`src/rtl/io_pkg.sv`:
```
// Shared constants for the port-mapped I/O responder: port address map,
// status word layout and the port address type.
package io_pkg;

   // Width of the processor port address field (IR[11:7]).
   localparam int IO_ADDR_W = 5;
   typedef logic [IO_ADDR_W-1:0] io_addr_t;

   // Port address map.
   localparam int IO_IN_BASE     = 0;
   localparam int IO_OUT_BASE    = 16;
   localparam int IO_STATUS_ADDR = 31;

   // Status word layout.
   localparam int STAT_IN_LSB  = 0;
   localparam int STAT_OUT_LSB = 8;
   localparam int STAT_OVF_BIT = 15;

   // True when the processor address selects the given port number.
   function automatic logic port_hit(input io_addr_t addr, input int port);
      return addr == io_addr_t'(port);
   endfunction

endpackage

```
`src/rtl/io_in_chan.sv`:
```
// One input channel: a single holding register plus full flag. A producer
// fills it through a valid/ready handshake; the processor empties it with
// an IN instruction addressed to this channel.
module io_in_chan #(
   parameter int DW = 16
) (
   input  logic          clk,
   input  logic          reset,
   input  logic [DW-1:0] in_data,
   input  logic          in_valid,
   output logic          in_ready,
   input  logic          consume,
   output logic [DW-1:0] hold_data,
   output logic          full
);

   logic [DW-1:0] ih_q, ih_d;
   logic          full_q, full_d;
   logic          capture;

   // Ready is withheld during reset so no handshake completes on a reset edge.
   assign in_ready  = ~full_q & ~reset;
   assign capture   = in_valid & in_ready;
   assign hold_data = ih_q;
   assign full      = full_q;

   // Next state: capture fills the channel, a processor read of a full channel empties it.
   always_comb begin
      // NOTE: every variable gets its hold value first so no path leaves it unassigned (no latch).
      ih_d   = ih_q;
      full_d = full_q;
      if (capture) begin
         ih_d   = in_data;
         full_d = 1'b1;
      end else if (consume) begin
         // Consuming an empty channel is harmless: the flag is already low.
         full_d = 1'b0;
      end
   end

   // State register with synchronous reset.
   always_ff @(posedge clk) begin
      // NOTE: the data register is reset too, because reads of an idle channel must return 0, not X.
      if (reset) begin
         ih_q   <= '0;
         full_q <= 1'b0;
      end else begin
         // NOTE: non-blocking assignment so every flop samples pre-edge values.
         ih_q   <= ih_d;
         full_q <= full_d;
      end
   end

endmodule

```
`src/rtl/io_port_ctrl.sv`:
```
// Port-mapped I/O responder for the 16-bit datapath. Decodes the 5-bit port
// address for IN/OUT, returns input data combinationally, and holds OUT data
// in per-channel registers with valid/ready toward external consumers.
// Optional feature macro: IO_STATUS_EN (status port at 31 and sticky ovf bit).
module io_port_ctrl
   import io_pkg::*;
#(
   parameter int N_IN  = 4,
   parameter int N_OUT = 4,
   parameter int DW    = 16
) (
   input  logic                 clk,
   input  logic                 reset,
   input  logic [4:0]           dirport,
   input  logic                 io_rd,
   input  logic                 io_wr,
   input  logic [DW-1:0]        wr_data,
   output logic [DW-1:0]        rd_data,
   input  logic [N_IN*DW-1:0]   in_data,
   input  logic [N_IN-1:0]      in_valid,
   output logic [N_IN-1:0]      in_ready,
   output logic [N_OUT*DW-1:0]  out_data,
   output logic [N_OUT-1:0]     out_valid,
   input  logic [N_OUT-1:0]     out_ready
);

   // ------------------------------------------------------------------
   // Input channels
   // ------------------------------------------------------------------
   logic [N_IN-1:0] in_full;
   logic [N_IN-1:0] consume;
   logic [DW-1:0]   ih [N_IN];

   for (genvar gi = 0; gi < N_IN; gi++) begin : g_in
      // A read only consumes when it is not paired with a write.
      assign consume[gi] = io_rd & ~io_wr & port_hit(dirport, IO_IN_BASE + gi);

      io_in_chan #(.DW(DW)) u_chan (
         .clk       (clk),
         .reset     (reset),
         .in_data   (in_data[gi*DW +: DW]),
         .in_valid  (in_valid[gi]),
         .in_ready  (in_ready[gi]),
         .consume   (consume[gi]),
         .hold_data (ih[gi]),
         .full      (in_full[gi])
      );
   end

   // ------------------------------------------------------------------
   // Output channels
   // ------------------------------------------------------------------
   logic [N_OUT-1:0] out_busy_q, out_busy_d;
   logic [DW-1:0]    oh_q [N_OUT];
   logic [DW-1:0]    oh_d [N_OUT];
   logic [N_OUT-1:0] xfer;
   logic [N_OUT-1:0] wr_hit;
   logic [N_OUT-1:0] wr_accept;

   // Handshake and write decode per output channel.
   always_comb begin
      for (int j = 0; j < N_OUT; j++) begin
         xfer[j]      = out_busy_q[j] & out_ready[j];
         wr_hit[j]    = io_wr & port_hit(dirport, IO_OUT_BASE + j);
         // A busy channel still accepts if its word leaves on this same edge.
         wr_accept[j] = wr_hit[j] & (~out_busy_q[j] | xfer[j]);
      end
   end

   // Next state: an accepted write reloads the channel, otherwise a transfer empties it.
   always_comb begin
      out_busy_d = out_busy_q;
      oh_d       = oh_q;
      for (int j = 0; j < N_OUT; j++) begin
         if (wr_accept[j]) begin
            oh_d[j]       = wr_data;
            out_busy_d[j] = 1'b1;
         end else if (xfer[j]) begin
            out_busy_d[j] = 1'b0;
         end
      end
   end

   // Output holding registers and busy flags.
   always_ff @(posedge clk) begin
      if (reset) begin
         out_busy_q <= '0;
         for (int j = 0; j < N_OUT; j++) oh_q[j] <= '0;
      end else begin
         out_busy_q <= out_busy_d;
         oh_q       <= oh_d;
      end
   end

   for (genvar gj = 0; gj < N_OUT; gj++) begin : g_out
      assign out_data[gj*DW +: DW] = oh_q[gj];
   end
   assign out_valid = out_busy_q;

   // ------------------------------------------------------------------
   // Status port and overflow flag
   // ------------------------------------------------------------------
   logic [DW-1:0] status_word;

`ifdef IO_STATUS_EN
   logic ovf_q, ovf_d;
   logic status_rd;
   logic wr_drop;

   assign wr_drop   = |(wr_hit & ~wr_accept);
   assign status_rd = io_rd & ~io_wr & port_hit(dirport, IO_STATUS_ADDR);

   // Sticky overflow: a status read clears it, but a drop on the same edge wins.
   always_comb begin
      ovf_d = ovf_q;
      if (status_rd) ovf_d = 1'b0;
      if (wr_drop)   ovf_d = 1'b1;
   end

   // Overflow flag register.
   always_ff @(posedge clk) begin
      if (reset) ovf_q <= 1'b0;
      else       ovf_q <= ovf_d;
   end

   // Status word: in_full low byte, out_busy high byte with its top bit replaced by ovf.
   always_comb begin
      status_word                         = '0;
      status_word[STAT_IN_LSB +: N_IN]    = in_full;
      status_word[STAT_OUT_LSB +: N_OUT]  = out_busy_q;
      status_word[STAT_OVF_BIT]           = ovf_q;
   end
`else
   assign status_word = '0;
`endif

   // ------------------------------------------------------------------
   // Read mux: zero-latency, unmapped addresses return 0.
   // ------------------------------------------------------------------
   always_comb begin
      rd_data = '0;
      for (int i = 0; i < N_IN; i++)
         if (port_hit(dirport, IO_IN_BASE + i)) rd_data = ih[i];
      for (int j = 0; j < N_OUT; j++)
         if (port_hit(dirport, IO_OUT_BASE + j)) rd_data = oh_q[j];
      if (port_hit(dirport, IO_STATUS_ADDR)) rd_data = status_word;
   end

endmodule

```
`config.mk`:
```
export PLATFORM = ihp-sg13g2
export DESIGN_NAME = io_port_ctrl
export DESIGN_NICKNAME = d
export VERILOG_FILES = /design/src/rtl/io_pkg.sv /design/src/rtl/io_in_chan.sv /design/src/rtl/io_port_ctrl.sv
export SDC_FILE = /design/constraint.sdc
export NUM_CORES = 1
export LEC_CHECK = 0
export BUFFER_PORTS_ARGS = -buffer_cell sg13g2_buf_4
export CAP_MARGIN = 15
export CELL_PAD_IN_SITES_DETAIL_PLACEMENT = 2
export CELL_PAD_IN_SITES_GLOBAL_PLACEMENT = 2
export CORE_UTILIZATION = 32
export CTS_BUF_LIST = sg13g2_buf_8
export CTS_CLUSTER_SIZE = 5
export DETAILED_ROUTE_END_ITERATION = 7
export PLACE_DENSITY = 0.81
export SLEW_MARGIN = 20
export SYNTH_ARGS = -nofsm -noshare
export SYNTH_HDL_FRONTEND = slang
export SYNTH_SLANG_ARGS = --single-unit
```
`constraint.sdc`:
```
create_clock -name clk -period 0.9 [get_ports clk]
set_input_delay 0.045 -clock clk [delete_from_list [all_inputs] [get_ports clk]]
set_output_delay 0.045 -clock clk [all_outputs]
set_load 0.005 [all_outputs]
```
* After elaboration in Yosys (flattened, before gate mapping)
Index checks and enable logic that the tools add are counted.
Storage, ports and cells: flip-flop bits (word level) 136, bits of input ports 97, output and inout port bits 88, logic and storage cells 97
Operators by class: equal/unequal tests 8, muxes and demuxes 25, bitwise operators 39, reductions and logical operators 9
Operators with widths (number):
- $mux W16 | 9
- $and A1 B1 Y1 | 25
- $eq A5 B5 Y1 const B | 5
- $mux W1 | 16
- $reduce_bool A2 Y1 | 8
- $eq A5 B2 Y1 const B | 2
- $not A1 Y1 | 10
- $eq A5 B1 Y1 const B | 1
- $logic_not A5 Y1 | 1
- $or A1 B1 Y1 | 4

* Longest topological paths before layout
Gate-level depths: netlist (run 1).
word-level depth 10, mapped depth 8, depth with buffers taken out 4

* By module
Synthesis (run 1) repeated with hierarchy kept, for this count alone.
Second synthesis, totals: cells, all modules 775, area, all modules 13988.3 µm²
By module, submodules not included:
- io_port_ctrl | times used 1, cells each 467, area each 7608.9 µm², sequential area each 3331.2 µm²
- io_in_chan | times used 4, cells each 77, area each 1594.9 µm², sequential area each 832.8 µm²

* Worst setup path before layout (run 1)
No wires, ideal clock.
kind input to register, start point input dirport[3], end point register oh_q (netlist bit out_data[48]), setup time 0.118 ns, arrival time 0.875 ns, data required time 0.782 ns, slack -0.093 ns, stages 7, buffers on the path 3, cells stage by stage or2_1 buf_4 nor4_2 nand3_1 buf_4 buf_8 mux2_1
On the way: longest elaborated chain between the ends 3
RTL lines:
- start, declared | line io_port_ctrl.sv:14 | input logic [4:0] dirport,
- $eq A5 B5 Y1 | line io_pkg.sv:21 | return addr == io_addr_t'(port);
- $and A1 B1 Y1 | line io_port_ctrl.sv:64 | wr_hit[j] = io_wr & port_hit(dirport, IO_OUT_BASE + j);
- $and A1 B1 Y1 | line io_port_ctrl.sv:66 | wr_accept[j] = wr_hit[j] & (~out_busy_q[j] | xfer[j]);
- end signal, assigned | line io_port_ctrl.sv:91 | oh_q <= oh_d;
- end, declared | line io_port_ctrl.sv:54 | logic [DW-1:0] oh_q [N_OUT];
Every way passes these cells. A chain may end at the register's enable or synchronous reset.

* Final worst setup path (run 1)
start point register g_in[3].u_chan.ih_q[7], end point output rd_data[7]
On the way: longest elaborated chain between the ends 6
RTL lines:
- start, declared | line io_in_chan.sv:17 | logic [DW-1:0] ih_q, ih_d;
- start signal, assigned | line io_in_chan.sv:49 | ih_q <= ih_d;
- $mux W16 | line io_port_ctrl.sv:143 | if (port_hit(dirport, IO_IN_BASE + i)) rd_data = ih[i];
- $mux W16 (4 in a row) | line io_port_ctrl.sv:145 | if (port_hit(dirport, IO_OUT_BASE + j)) rd_data = oh_q[j];
- $mux W16 | line io_port_ctrl.sv:146 | if (port_hit(dirport, IO_STATUS_ADDR)) rd_data = status_word;
- end, declared | line io_port_ctrl.sv:18 | output logic [DW-1:0] rd_data,
Every way passes these cells.

==> flow_summary.toml, run 1 <==
[outcome]
status = "finished, violations left"
violations = "fanout limit, setup timing"

[drt]
antenna_left = 0
drtIter0Drc = 314
wire_per_inst_um = 36.6
drcViolationCount = 0
via_per_inst = 5.46
routed_wl_um = 47000
dr.pass1.iters = 4
vias = 7002

[run]
cap_violations = 0

[power_and_ir_drop]
irDropWorstVdd_mv = 21.3
finalPower_mw = 16.5
p_int_mw = 13.6
switching_share = 0.180
combPwrFrac = 0.107
seqPwrFrac = 0.521
pwr-share-clk = 0.372
power_leakage_nw = 1320
power.density_mw_per_mm2 = 784
p_switching_mw = 2.98

[worst_setup_path]
worst_ep_required_time_ps = 850
critPathLaunchType = "register"
r2r_setup_slack_ps = 20
crit_type = "register to output port"
path_max_fanout = 2
cp-end-kind = "output port"
crit_arrival_ps = 1240

[floorplanning]
initial_core_util = 0.328
tap_cells = 0
rows = 52
fp.coreArea_mm2 = 0.0394
dieArea_mm2 = 0.0557
fp.dieH_um = 236
num_io_pins = 185
dieWidth_um = 236

[timing]
rsz0062_at_grt = "true"
tightest_slew_ps = 245
holdWs_ps = 35.0
finalClockSkew_ps = 6.46
drv_fanout = 1
finalMaxSlewViolations = 0
finalCritPeriodShare = 1.43
fin_crit_ps = 1280
hold_violations = 0
fmax_ghz = 0.779
fin_ws_ps = -384
finalSetupViolations = 16
maxSlewHeadroom = 0.902

[placement]
placed_cells = 1113
gp_congestion = 0.531
port_buffers = 184
dp_hpwl_um = 33800

[clock_network]
clk_latency_ps = 310
h-tree-depth = 5
cts_buffers = 49
clk_pin_slew_ps = 30
ctsRootBufferMaster = "buf_8"
cts_num_sinks = 136
cts_tree = "done"
clockBufferDepth = 3

[final_layout]
syn_to_final_growth_pct = 63.2
drive_gt1_frac = 0.299
final_cells = 1283
diodes = 0
final_nets = 1374

[global_route]
gr-total-overflow = 0
grt_pass1_wl_um = 67000
grt_max_degree = 17
grt_pass1_vias = 7745
antenna_found_initial = 0
track_usage = 0.110

[logic_synthesis]
synth_top_area_share = 0.515
synth_cells = 689
synth_area_leader_cell = "dfrbpq_1"
synth_area_leaders = "dfrbpq_1 52%, mux2_1 17%, nor2b_1 8.8%"
yosysSeqAreaShare = 0.515
synth_ff_type = "dfrbpq_1"
yosysWarnings = 1
yosysUniqueCellTypes = 31
yosysMostFrequentCell = "dfrbpq_1"
synth.cell_area_mm2 = 0.0129
ys_ff_latch = 136
avgSynthCellArea_um2 = 18.8
yosys-top-cells-count = "136 x dfrbpq_1, 126 x nor2b_1, 120 x mux2_1, 74 x nand2_1, 47 x buf_1"

[worst_hold_path]
hp-class = "input port to register"
[power by group through the flow]
stage	registers (mW)	clock network (mW)	logic, mW
final	8.61	6.16	1.77
after global routing	8.63	6.44	1.90
after CTS	8.59	6.12	1.67
after detailed placement	8.64	0	1.39
after global placement	8.64	0	1.37
after floorplan	8.59	0	0.682
[timing repair]
action | in CTS | in global routing
pin swaps | 26 | 30
endpoints found under the hold margin | 105 | 1
gates resized for setup | 50 | 39
setup buffers | 11 | 17
gates cloned | 0 | 0
hold buffers | 86 | 1
setup endpoints to repair | 87 | 104
[cells in the final DEF (no fill, tap or decap), types with 6 or more instances in the layout]
cell type / n
a21oi_1: 36
buf_8: 84
nor2_1: 8
buf_1: 119
a21oi_2: 7
dlygate4sd3_1: 87
dfrbpq_2: 40
a21o_1: 9
nor2b_1: 124
a22oi_1: 19
mux2_1: 118
and2_1: 7
a221oi_1: 19
buf_2: 26
o21ai_1: 6
buf_4: 193
tiehi: 136
inv_1: 10
nand2_1: 69
dfrbpq_1: 96
nand4_1: 8
nand3_1: 7
[final timing paths]
check	start	end	cells after the start
setup / recovery	g_in[3].u_chan.hold_data[7]	rd_data[7]	5
hold reg to reg	out_data[7]	out_data[7]	2
setup reg to reg	g_in[0].u_chan.full	g_in[0].u_chan.hold_data[11]	5
hold / removal	io_wr	out_valid[2]	4
[through the flow]
stage	util	worst slack, ps	TNS (ps)	area, µm²
2_1_floorplan	-	-89.6	-1110	14100
3_3_place_gp	0.455	-247	-12890	18000
3_5_place_dp	0.455	-277	-14290	18000
4_1_cts	0.528	-413	-3910	20800
5_1_grt	0.535	-488	-5110	21100
6_report	0.535	-384	-3620	21100
[layout make-up]
class                      instances  area, µm²
clock buffer                      49       1160
clock inverter                     8       43.5
fill                            2353      18300
inverter                           4       25.4
multi-input combinational        487       5870
sequential                       136       6740
tie                              136        987
timing repair buffer             463       6280
[flip-flops by register name, summed over array words and instances (netlist names)]
name,cells
g_in.u_chan.hold_data,64
out_data,64
g_in.u_chan.full,4
out_valid,4
[metal layers]
| metal | global-route usage | vias up | wire [µm] |
|---|---|---|---|
| Metal1 | - | 3560 | - |
| Metal2 | 0.286 | 3335 | 26600 |
| Metal3 | 0.165 | 107 | 19300 |
| Metal4 | 0.00281 | 0 | 1060 |
| Metal5 | 0 | - | 0 |
[logic make-up (layout without fill, tap and decap cells)]
| kind of cell | after synthesis | in the layout | share of synthesized area |
|---|---|---|---|
| AOI/OAI and AO/OA | 96 | 96 | 0.0805 |
| buffers and inverters | 65 | 524 | 0.0421 |
| DFF | 136 | 136 | 0.515 |
| muxes | 124 | 124 | 0.180 |
| other | 1 | 136 | 0.000561 |
| and+or+nand+nor | 267 | 267 | 0.181 |
[critical path, stage by stage (launching register included)]
cell      delay (ps)
dfrbpq_2         190
mux2_1           140
a221oi_1         230
nor3_1            90
nand3b_1         170
buf_4            120
No activity file was read; power rests on OpenSTA's default activity.
==> run 2: changes to the inputs <==
ABC_AREA = 1   (was default)
CORE_UTILIZATION = 31   (was 32)
PLACE_DENSITY = 0.84   (was 0.81)
==> flow_summary.toml, run 2 <==
[outcome]
status = "finished, violations left"
violations = "fanout limit, setup timing"

[placement]
dp_hpwl_um = 37600
gp_congestion = 0.531
preCtsSetupSlack_ps = -517
placed_cells = 1386
port_buffers = 184

[final_layout]
drive_gt1_frac = 0.318
final_cells = 1540
most-common-layout-cells = "184 x buf_4, 136 x tiehi, 133 x nand3_1"
syn_to_final_growth_pct = 66.4
final_nets = 1631
diodes = 0
final_common_cell = "buf_4"

[floorplanning]
num_io_pins = 185
dieArea_mm2 = 0.0593
dieWidth_um = 243
initial_core_util = 0.317
rows = 54
fp.coreArea_mm2 = 0.0424
tap_cells = 0
fp.dieH_um = 243

[drt]
wire_per_inst_um = 39.6
drtIter0Drc = 775
vias = 9205
dr.pass1.iters = 4
via_per_inst = 5.98
antenna_left = 0
routed_wl_um = 61000
drcViolationCount = 0

[logic_synthesis]
synth_area_leader_cell = "dfrbpq_1"
yosysSeqAreaShare = 0.495
yosys-top-cells-count = "200 x nand2_1, 136 x dfrbpq_1, 133 x nand3_1, 100 x inv_1, 84 x o21ai_1"
synth_cells = 967
yosysWarnings = 1
yosysMostFrequentCell = "nand2_1"
synth_top_area_share = 0.495
synth_area_leaders = "dfrbpq_1 49%, nand2_1 11%, nand3_1 9.0%"
synth_ff_type = "dfrbpq_1"
yosysUniqueCellTypes = 21
synth.cell_area_mm2 = 0.0135
ys_ff_latch = 136
avgSynthCellArea_um2 = 13.9

[clock_network]
cts_tree = "done"
ctsRootBufferMaster = "buf_8"
clk_pin_slew_ps = 20
clockBufferDepth = 3
cts_buffers = 49
h-tree-depth = 5
cts_num_sinks = 136
clk_latency_ps = 320

[timing]
fin_ws_ps = -305
tightest_slew_ps = 318
fmax_ghz = 0.830
maxSlewHeadroom = 0.873
fin_crit_ps = 1200
drv_fanout = 1
finalClockSkew_ps = 18.1
finalMaxSlewViolations = 0
finalCritPeriodShare = 1.34
hold_violations = 0
finalSetupViolations = 63
rsz0062_at_grt = "true"

[global_route]
grt_pass1_wl_um = 80900
grt_pass1_vias = 9594
gr-total-overflow = 0
track_usage = 0.126
antenna_found_initial = 0
grt_max_degree = 17

[worst_hold_path]
hp-class = "input port to register"
min_path_cells = 4

[worst_setup_path]
critPathLaunchType = "input port"
path_max_fanout = 7
cp-end-kind = "output port"
crit_type = "input port to output port"
worst_ep_required_time_ps = 850
ff2ff_path_depth = 5
crit_arrival_ps = 1160

[power_and_ir_drop]
power.density_mw_per_mm2 = 750
irDropWorstVdd_mv = 21.4
finalPower_mw = 16.8
power_leakage_nw = 1440

[run]
cap_violations = 0
-- run 2: changes by cell type after synthesis, moves of 9 or more --
| cell | delta |
|---|---|
| a21o_1 | -9 |
| a21oi_1 | -37 |
| a221oi_1 | -19 |
| a22oi_1 | -19 |
| buf_1 | +18 |
| inv_1 | +98 |
| mux2_1 | -120 |
| nand2_1 | +126 |
| nand2b_1 | +45 |
| nand3_1 | +126 |
| nand4_1 | +54 |
| nor2_1 | +25 |
| nor2b_1 | -62 |
| o21ai_1 | +78 |
-- run 2: stage by stage --
step | setup TNS [ps] | instance area [µm²] | util | hold slack [ps]
after floorplan | -713 | 14500 | - | 156
after global placement | -22800 | 18500 | 0.436 | 222
after detailed placement | -27190 | 18500 | 0.436 | 225
after CTS | -4810 | 21700 | 0.512 | 0.365
after global routing | -9750 | 22400 | 0.528 | -14.6
final | -6310 | 22400 | 0.528 | 22.6
-- run 2: metal layers --
metal   up-vias  global-route usage  wire, µm
Metal5        -                   0        38
Metal4        4              0.0122      4330
Metal3      372               0.178     23700
Metal2     4565               0.330     32900
Metal1     4264                   -         -
-- run 2: cell type report --
class | count | area (µm²)
Inverter | 102 | 593
Tie cell | 136 | 987
Clock inverter | 8 | 43.5
Sequential cell | 136 | 6670
Fill cell | 2632 | 20000
Clock buffer | 49 | 1160
Timing Repair Buffer | 453 | 6830
Multi-Input combinational cell | 656 | 6110
-- run 2: worst paths after layout --
check / from / to / slack, ps
worst min register to register: g_in[0].u_chan.hold_data[2] / g_in[0].u_chan.hold_data[2] / 320
worst max-delay path: dirport[3] / rd_data[15] / -300
worst max register to register: out_valid[3] / out_data[48] / -20
worst min-delay path: in_valid[3] / g_in[3].u_chan.hold_data[15] / 20
-- run 2: cells by family (layout without fill, tap and decap cells) --
logic type | Yosys count | count (layout) | share of synthesized area
flops | 136 | 136 | 0.495
compound gates | 90 | 90 | 0.0606
simple gates | 566 | 566 | 0.361
buf+inv | 174 | 612 | 0.0827
other cells | 1 | 136 | 0.000539
-- run 2: worst max-delay path, stage by stage --
cell and delay, ps:
buf_16 60, buf_16 70, nor3_2 150, buf_8 130, buf_8 80, nand4_1 190, o21ai_1 150, nor2_1 120
nand2_2 80, buf_8 80
-- run 2: what timing repair did --
item / 4_1_cts / 5_1_grt
setup buffers: 36 / 23
hold buffers: 66 / 0
setup endpoints to repair: 79 / 128
gates resized for setup: 134 / 102
hold endpoints to repair: 66 / 0
pin swaps: 49 / 58
-- run 2: power by group --
| group | total, mW | internal [mW] | switching (mW) |
|---|---|---|---|
| logic | 1.74 | 0.896 | 0.844 |
| registers | 8.70 | 8.53 | 0.162 |
| clock network | 6.37 | 4.01 | 2.36 |
